$ cat src/rtl/bsram_arb_pkg.sv
// bsram_arb_pkg: shared constants and types for the BSRAM arbiter.
//   ADDR_W/DATA_W/DEPTH describe the 8 KB simple-dual-port BSRAM.
//   CLEAR_BYTE is the fill value written by the optional init sweep.
//   owner_e tags each issued read with its requester.
//   state_e is the arbiter's INIT/RUN state.
package bsram_arb_pkg;

  localparam int ADDR_W = 13;
  localparam int DATA_W = 8;
  localparam int DEPTH  = 8192;
  localparam logic [7:0] CLEAR_BYTE = 8'h20;

  typedef enum logic [1:0] {OWN_NONE, OWN_LCD, OWN_CPU} owner_e;
  typedef enum logic {ST_INIT, ST_RUN} state_e;

endpackage

$ cat src/rtl/bsram_arbiter_rd_tag_pipe.sv
// rd_tag_pipe: fixed-depth shift register of read-owner tags. It tracks
// which requester owns the data emerging from the BSRAM output register.
//   clk      in   clock
//   rst      in   asynchronous active-high clear (all stages -> OWN_NONE)
//   tag_in   in   tag loaded into stage 0 every cycle (OWN_NONE when idle)
//   tag_out  out  tag leaving the last stage
module rd_tag_pipe
  import bsram_arb_pkg::*;
#(
  parameter int STAGES = 2
) (
  input  logic   clk,
  input  logic   rst,
  input  owner_e tag_in,
  output owner_e tag_out
);

  owner_e stage [STAGES];

  always_ff @(posedge clk or posedge rst) begin
    if (rst) begin
      for (int unsigned i = 0; i < STAGES; i++) stage[i] <= OWN_NONE;
    end else begin
      stage[0] <= tag_in;
      for (int unsigned i = 1; i < STAGES; i++) stage[i] <= stage[i-1];
    end
  end

  assign tag_out = stage[STAGES-1];

endmodule

$ cat src/rtl/bsram_arbiter.sv
// bsram_arbiter: shares the BSRAM read port between LCD fetch and CPU,
// passes CPU writes straight to the write port, and drives every BSRAM pin.
// Optional macro: BSRAM_CLEAR_EN -- INIT fills the whole RAM with CLEAR_BYTE
// (one address per cycle) before accepting requests.
//   clk, rst                     clock, async active-high reset
//   lcd_req/lcd_addr/lcd_gnt     LCD read request, address, same-cycle grant
//   lcd_rvalid/lcd_rdata         LCD read return (one-cycle pulse)
//   cpu_req/cpu_we/cpu_addr/
//   cpu_wdata/cpu_gnt            CPU request (held until cpu_gnt)
//   cpu_rvalid/cpu_rdata         CPU read return (one-cycle pulse)
//   init_done                    arbiter is in RUN
//   bram_*                       BSRAM enables, resets, addresses, data
module bsram_arbiter
  import bsram_arb_pkg::*;
#(
  parameter int READ_LATENCY = 2,
  parameter int STARVE_LIMIT = 4
) (
  input  logic              clk,
  input  logic              rst,
  input  logic              lcd_req,
  input  logic [ADDR_W-1:0] lcd_addr,
  output logic              lcd_gnt,
  output logic              lcd_rvalid,
  output logic [DATA_W-1:0] lcd_rdata,
  input  logic              cpu_req,
  input  logic              cpu_we,
  input  logic [ADDR_W-1:0] cpu_addr,
  input  logic [DATA_W-1:0] cpu_wdata,
  output logic              cpu_gnt,
  output logic              cpu_rvalid,
  output logic [DATA_W-1:0] cpu_rdata,
  output logic              init_done,
  output logic              bram_cea,
  output logic              bram_ceb,
  output logic              bram_oce,
  output logic              bram_reseta,
  output logic              bram_resetb,
  output logic [ADDR_W-1:0] bram_ada,
  output logic [ADDR_W-1:0] bram_adb,
  output logic [DATA_W-1:0] bram_din,
  input  logic [DATA_W-1:0] bram_dout
);

  localparam logic [3:0] LIMIT = 4'(STARVE_LIMIT);

  state_e     state, state_next;
  logic [3:0] starve;
  logic       cpu_rd;
  owner_e     push_tag, pop_tag;

`ifdef BSRAM_CLEAR_EN
  logic [ADDR_W-1:0] clr_addr;

  always_ff @(posedge clk or posedge rst) begin
    if (rst)                  clr_addr <= '0;
    else if (state == ST_INIT) clr_addr <= clr_addr + 1'b1;
  end
`endif

  assign cpu_rd      = cpu_req & ~cpu_we;
  assign bram_oce    = 1'b1;
  assign bram_reseta = rst;
  assign bram_resetb = rst;
  assign init_done   = (state == ST_RUN);

  always_ff @(posedge clk or posedge rst) begin
    if (rst) state <= ST_INIT;
    else     state <= state_next;
  end

  // Counts consecutive lost arbitration rounds of a pending CPU read.
  always_ff @(posedge clk or posedge rst) begin
    if (rst)                                           starve <= '0;
    else if (state != ST_RUN || !cpu_rd || cpu_gnt)    starve <= '0;
    else if (starve != LIMIT)                          starve <= starve + 4'd1;
  end

  // Grants and BSRAM controls are combinational so a read is issued in its
  // grant cycle; the tag pipe then lines up with the BSRAM output register.
  always_comb begin
    state_next = state;
    lcd_gnt    = 1'b0;
    cpu_gnt    = 1'b0;
    bram_cea   = 1'b0;
    bram_ceb   = 1'b0;
    bram_ada   = '0;
    bram_adb   = '0;
    bram_din   = '0;
    push_tag   = OWN_NONE;
    unique case (state)
      ST_INIT: begin
`ifdef BSRAM_CLEAR_EN
        bram_cea = 1'b1;
        bram_ada = clr_addr;
        bram_din = CLEAR_BYTE;
        if (clr_addr == ADDR_W'(DEPTH - 1)) state_next = ST_RUN;
`else
        state_next = ST_RUN;
`endif
      end
      ST_RUN: begin
        if (cpu_req && cpu_we) begin
          cpu_gnt  = 1'b1;
          bram_cea = 1'b1;
          bram_ada = cpu_addr;
          bram_din = cpu_wdata;
        end
        if (cpu_rd && (!lcd_req || starve == LIMIT)) begin
          cpu_gnt  = 1'b1;
          bram_ceb = 1'b1;
          bram_adb = cpu_addr;
          push_tag = OWN_CPU;
        end else if (lcd_req) begin
          lcd_gnt  = 1'b1;
          bram_ceb = 1'b1;
          bram_adb = lcd_addr;
          push_tag = OWN_LCD;
        end
      end
      default: state_next = ST_INIT;
    endcase
  end

  rd_tag_pipe #(.STAGES(READ_LATENCY)) u_tag_pipe (
    .clk     (clk),
    .rst     (rst),
    .tag_in  (push_tag),
    .tag_out (pop_tag)
  );

  always_ff @(posedge clk or posedge rst) begin
    if (rst) begin
      lcd_rvalid <= 1'b0;
      cpu_rvalid <= 1'b0;
      lcd_rdata  <= '0;
      cpu_rdata  <= '0;
    end else begin
      lcd_rvalid <= (pop_tag == OWN_LCD);
      cpu_rvalid <= (pop_tag == OWN_CPU);
      if (pop_tag == OWN_LCD) lcd_rdata <= bram_dout;
      if (pop_tag == OWN_CPU) cpu_rdata <= bram_dout;
    end
  end

endmodule

$ cat config.mk
export PLATFORM = ihp-sg13g2
export DESIGN_NAME = bsram_arbiter
export DESIGN_NICKNAME = d
export VERILOG_FILES = /design/src/rtl/bsram_arb_pkg.sv /design/src/rtl/bsram_arbiter_rd_tag_pipe.sv /design/src/rtl/bsram_arbiter.sv
export SDC_FILE = /design/constraint.sdc
export NUM_CORES = 1
export LEC_CHECK = 0
export ABC_AREA = 1
export BUFFER_PORTS_ARGS = -buffer_cell sg13g2_buf_4
export CAP_MARGIN = 20
export CORE_MARGIN = 20
export CORE_UTILIZATION = 40
export DETAILED_ROUTE_END_ITERATION = 7
export GPL_TIMING_DRIVEN = 1
export PLACE_DENSITY = 0.81
export SYNTH_ARGS = -nofsm -noshare
export SYNTH_HDL_FRONTEND = slang
export SYNTH_SLANG_ARGS = --single-unit
$ cat constraint.sdc
create_clock -name clk -period 1 [get_ports clk]
set_input_delay 0.05 -clock clk [delete_from_list [all_inputs] [get_ports clk]]
set_output_delay 0.05 -clock clk [all_outputs]
set_load 0.005 [all_outputs]
==> Word-level counts from Yosys, hierarchy flattened <==
Index checks and enable logic that the tools add are counted.
{ "classes": {"bitwise_logic": 3, "div_mod_pow": 0, "mux": 21, "n_shift": 0, "eq_ne": 4, "n_addsub": 1, "n_reduce_logical": 8, "mul": 0, "order_cmp": 0} }
{ "op_table": {"columns": ["operator", "n"], "rows": [
  ["$mux 13", 5],
  ["$mux 8", 2],
  ["$mux 1", 10],
  ["$mux 4", 2],
  ["$add 4x1->4 const B", 1],
  ["$eq 4x3->1 const B", 1],
  ["$mux 2", 2],
  ["$ne 4x3->1 const B", 1],
  ["$logic_or 1x1->1", 3],
  ["$eq 2x1->1 const B", 1],
  ["$eq 2x2->1 const B", 1],
  ["$logic_and 1x1->1", 2],
  ["$logic_not 1->1", 2],
  ["$not 1->1", 2],
  ["$reduce_bool 2->1", 1],
  ["$and 1x1->1", 1]
]} }
{ "word_totals": {"elab_cells": 45, "mem_bits_ro": 0, "register_bits": 27, "memories": 0, "latch_bits": 0, "ramBits": 0} }

==> Depth between registers and ports, before layout <==
{ "logic_depth": {"word_depth": 7, "ltp_mapped": 7, "mapped_depth_nobuf": 6} }

==> Hierarchy <==
A second synthesis with hierarchy kept.
{ "hier_totals": {"hier_cells": 176, "area_unflattened_um2": 2563.7} }
{ "by_module_without_submodules": {"columns": ["module", "seq_area_each_um2", "cells_per_inst", "area_per_inst_um2", "instances"], "rows": [
  ["bsram_arbiter", 1126.7, 169, 2346.0, 1],
  ["rd_tag_pipe", 196.0, 7, 217.7, 1]
]} }

==> Worst setup path before layout <==
OpenSTA, ideal clock, no wires.
{ "synth_path": {"kind": "reg2reg", "startpoint": "register starve[0]", "endpoint": "register u_tag_pipe.stage[2] (netlist name)", "path_slack_ns": 0.272, "n_path_buf": 1, "t_required_ns": 0.878, "arrival_time_ns": 0.606, "period_less_slack_ns": 0.728, "stages_incl_launch_ff": 5, "path_cell_list": "dfrbpq_1 nor2_2 nand3_1 buf_4 and2_1"} }
{ "synth_between": {"elab_chain_cells": 5} }
{ "synth_rtl": {"columns": ["element", "line_no", "text"], "rows": [
  ["start: declaration", "bsram_arbiter.sv:48", "logic [3:0] starve;"],
  ["start signal: assignment", "bsram_arbiter.sv:76", "else if (starve != LIMIT) starve <= starve + 4'd1;"],
  ["$eq 4x3->1", "bsram_arbiter.sv:109", "if (cpu_rd && (!lcd_req || starve == LIMIT)) begin"],
  ["$logic_or 1x1->1", "bsram_arbiter.sv:109", null],
  ["$logic_and 1x1->1", "bsram_arbiter.sv:109", null],
  ["$mux 2", "bsram_arbiter.sv:109", null],
  ["$mux 2", "bsram_arbiter.sv:91", "unique case (state)"],
  ["end: declaration", "bsram_arbiter_rd_tag_pipe.sv:18", "owner_e stage [STAGES];"]
]} }
No other way between the ends.
A chain may end at the register's enable or synchronous reset.

==> Worst setup path in the final report <==
{ "layout_path": {"startpoint": "register starve[1]", "endpoint": "output bram_adb[2]"} }
{ "layout_between": {"elab_chain_cells": 5} }
{ "layout_rtl": {"columns": ["element", "line_no", "text"], "rows": [
  ["$eq 4x3->1", "bsram_arbiter.sv:109", null],
  ["$logic_or 1x1->1", "bsram_arbiter.sv:109", null],
  ["$logic_and 1x1->1", "bsram_arbiter.sv:109", null],
  ["$mux 13", "bsram_arbiter.sv:109", null],
  ["$mux 13", "bsram_arbiter.sv:91", null],
  ["end: declaration", "bsram_arbiter.sv:40", "output logic [ADDR_W-1:0] bram_adb,"]
]} }
No other way between the ends.

==> summary.txt <==
Clock network
  • Hold-fix buffers, CTS: 0
  • # H-tree levels: 2
  • CTS Root Cell: buf_4
  • Reg clk slew, reported paths: approximately 50 ps
  • Clk sinks: 27
  • Num CTS Buffers: 5
  • Worst skew pair latency: 200 ps
  • CTS tree: built
  • Deepest clock path buffer count: 2

Finish
  • Most common cell after layout, fill and taps aside: buf_4
  • Multi-input logic area: 0.00105 mm^2
  • Finished Core Util: 74.4%
  • Share of cells above drive strength 1: 46.1%
  • Diodes inserted: 0
  • Nets: roughly 360
  • Commonest non-fill, non-tap cells in the layout: 110 x buf_4, 28 x nand3_1, 24 x dfrbpq_1, 24 x buf_1, 23 x nand2_1
  • Layout fillers: 281
  • Layout area overhead: 75.3%
  • Register area: 0.00133 mm^2
  • Layout Cells excl Fill: 308

Yosys
  • Post-synthesis register bit count: 27
  • Top-area cell type share of the netlist area: 52.0%
  • Syn Area/Cell: 14.7 um^2
  • Largest area contributor in the netlist: dfrbpq_1
  • Register area share after synthesis: 52.0%
  • Post-Syn Instances: 173
  • Ys Warns: 1
  • Top post-synthesis cells by area: dfrbpq_1 52%, nand3_1 10%, nor2b_1 7.9%, nand2_1 7.7%, nor2_1 3.7%
  • Yosys cell types: 19
  • Synthesized area: ~0.0025 mm^2

Min path
  • Hold Path Depth: 3
  • HP Class: input port to flip-flop

Route
  • ANT nets after route: 0
  • WL final: a little under 8 mm
  • Routed vias/inst: 4.97
  • DRT Pass-1 Iters: 4
  • Post-DR wirelength/cell: 25.7 um
  • Detail Route Metal3 WL: 4.36 mm
  • Total number of vias: 1530
  • DRT iter0 DRCs: 66
  • Drt drc: 0
  • WL Metal2: 3.54 mm
  • WL Metal4: roughly 20 um

Critical path
  • Cell count of the worst reg-to-reg path: 5
  • Startpoint Class: flip-flop
  • Crit Path Class: flip-flop to output pin
  • Crit path DAT: between 1000 and 1500 ps
  • WP data required: 950 ps
  • CP endpoint kind: output pin
  • CP max FO: 8

Placement
  • HPWL Detailed: between 6 and 7 mm
  • Routability cong.: 0.643
  • Cells after DPL: 283
  • Port buffer count: about 110
  • Setup WS pre-CTS: 65.7 ps

STA
  • Max Slew Vio Count: 0
  • Max-fanout violation count: 0
  • Rel. slew slack: 91.2%
  • # setup viols final: 15
  • Final hold viol count: 0
  • Period utilization: 106%
  • Final worst slack: -57.9 ps
  • Final Critical Period: 1060 ps
  • Max Clk Rate: ~950 MHz
  • Unrepaired setup endpoints after global routing: true
  • Least-Margin Pin Slew: between 200 and 250 ps
  • Clk_skew: 5.95 ps

Floorplanning
  • DIE AREA: between 0.01 and 0.015 mm^2
  • Placeable core area: 0.00599 mm^2
  • Tap Count: 0
  • # rows: 20
  • Die X: 120 um
  • Starting Density: a little over two fifths
  • Height of the die: around 120 um
  • # IOs: 107

GRT
  • Vias in the first global route: 1671
  • Initial antenna violation count: 0
  • GRT overflow: 0
  • Largest net degree at the start of global routing: 9
  • First-pass GRT wire length: 11.4 mm
  • Total track usage: 7.45%

Power and ir drop
  • VDD IR max: 3.71 mV
  • PwrDens: 579 mW/mm^2
  • P_leak: between 100 and 150 nW
  • Overall power: 0.00258 W

Run status
  • Status: finished with violations
  • Failing checks: setup timing

Flow run
  • Max Cap Violations: 0
[synthesized netlist by cell type]
cell type and number:
and2_1 1, buf_8 1, buf_1 4, nor2_1 13, tiehi 1, inv_2 1, buf_4 1, dfrbpq_1 27
o21ai_1 9, a21oi_1 8, buf_2 5, inv_1 16, nor2_2 4, nor2b_1 22, xnor2_1 1, nand2_2 2
nand2_1 27, nor3_1 2, nand3_1 28
[power by group]
part           internal [W]  total [W]  switching (W)
Clock              0.000188   0.000408       0.000220
Combinational      0.000341   0.000532       0.000191
Sequential          0.00160    0.00164      0.0000437
Total               0.00213    0.00258       0.000455
[stage by stage]
stage	cell area, um^2	TNS (ps)	hold WS [ps]
final	4460	-637	30.6
after global routing	4460	-1540	28.9
after CTS	4240	-312	32.8
after detailed placement	4080	0	186
after global placement	4080	0	186
after floorplan	2550	0	153
[final timing paths]
kind / start / end / slack, ps
min reg2reg: u_tag_pipe.stage[3] / u_tag_pipe.tag_out[1] / 200
max in group asynchronous: rst / u_tag_pipe.tag_out[1] / 530
min in group asynchronous: rst / lcd_rdata[0] / 170
max reg2reg: init_done / starve[2] / 80
max: starve[1] / bram_adb[2] / -60
min: bram_dout[0] / lcd_rdata[0] / 30
[kinds of logic (layout without fill, tap and decap cells)]
group           Yosys count  count (layout)  share of synthesized area [%]
buf+inv                  28             162                           8.14
xor+xnor                  1               1                          0.571
simple gates             99              99                           32.9
flops                    27              27                           52.0
other cells               1               2                          0.286
compound gates           17              17                           6.07
[metal layers]
layer   GRT usage [%]  share of wire [%]  vias up
Metal3           14.4                 55        3
Metal2           15.5                 45      687
Metal1              -                  -      840
Metal5              0                  0        -
Metal4              0               0.25        0
[final cells by class]
class,count,share of cell area (%)
clock inverter,1,0.122
multi-input combinational,117,23.5
clock buffer,5,1.63
timing repair buffer,139,42.4
inverter,17,2.24
tie,2,0.326
sequential,27,29.8
[worst max-delay path, stage by stage, from the launching register on]
cell and delay, ps:
dfrbpq_1 200, nor2_2 90, nand3_1 120, buf_2 130
buf_8 90, nand3_1 40, nand2_1 50, buf_4 80
[sequential cells by signal, indices dropped and copies added (netlist names)]
name and flops:
cpu_rdata 8, cpu_rvalid 1, init_done 1, lcd_rdata 8
lcd_rvalid 1, starve 4, u_tag_pipe.stage 2, u_tag_pipe.tag_out 2
[timing repair]
item	in CTS	in global routing
gates resized for setup	11	22
endpoints found under the hold margin	0	0
endpoints found under the setup margin	30	30
pin swaps	2	4
gates cloned	0	0
setup buffers	6	13
(Power assumes the default switching activity.)
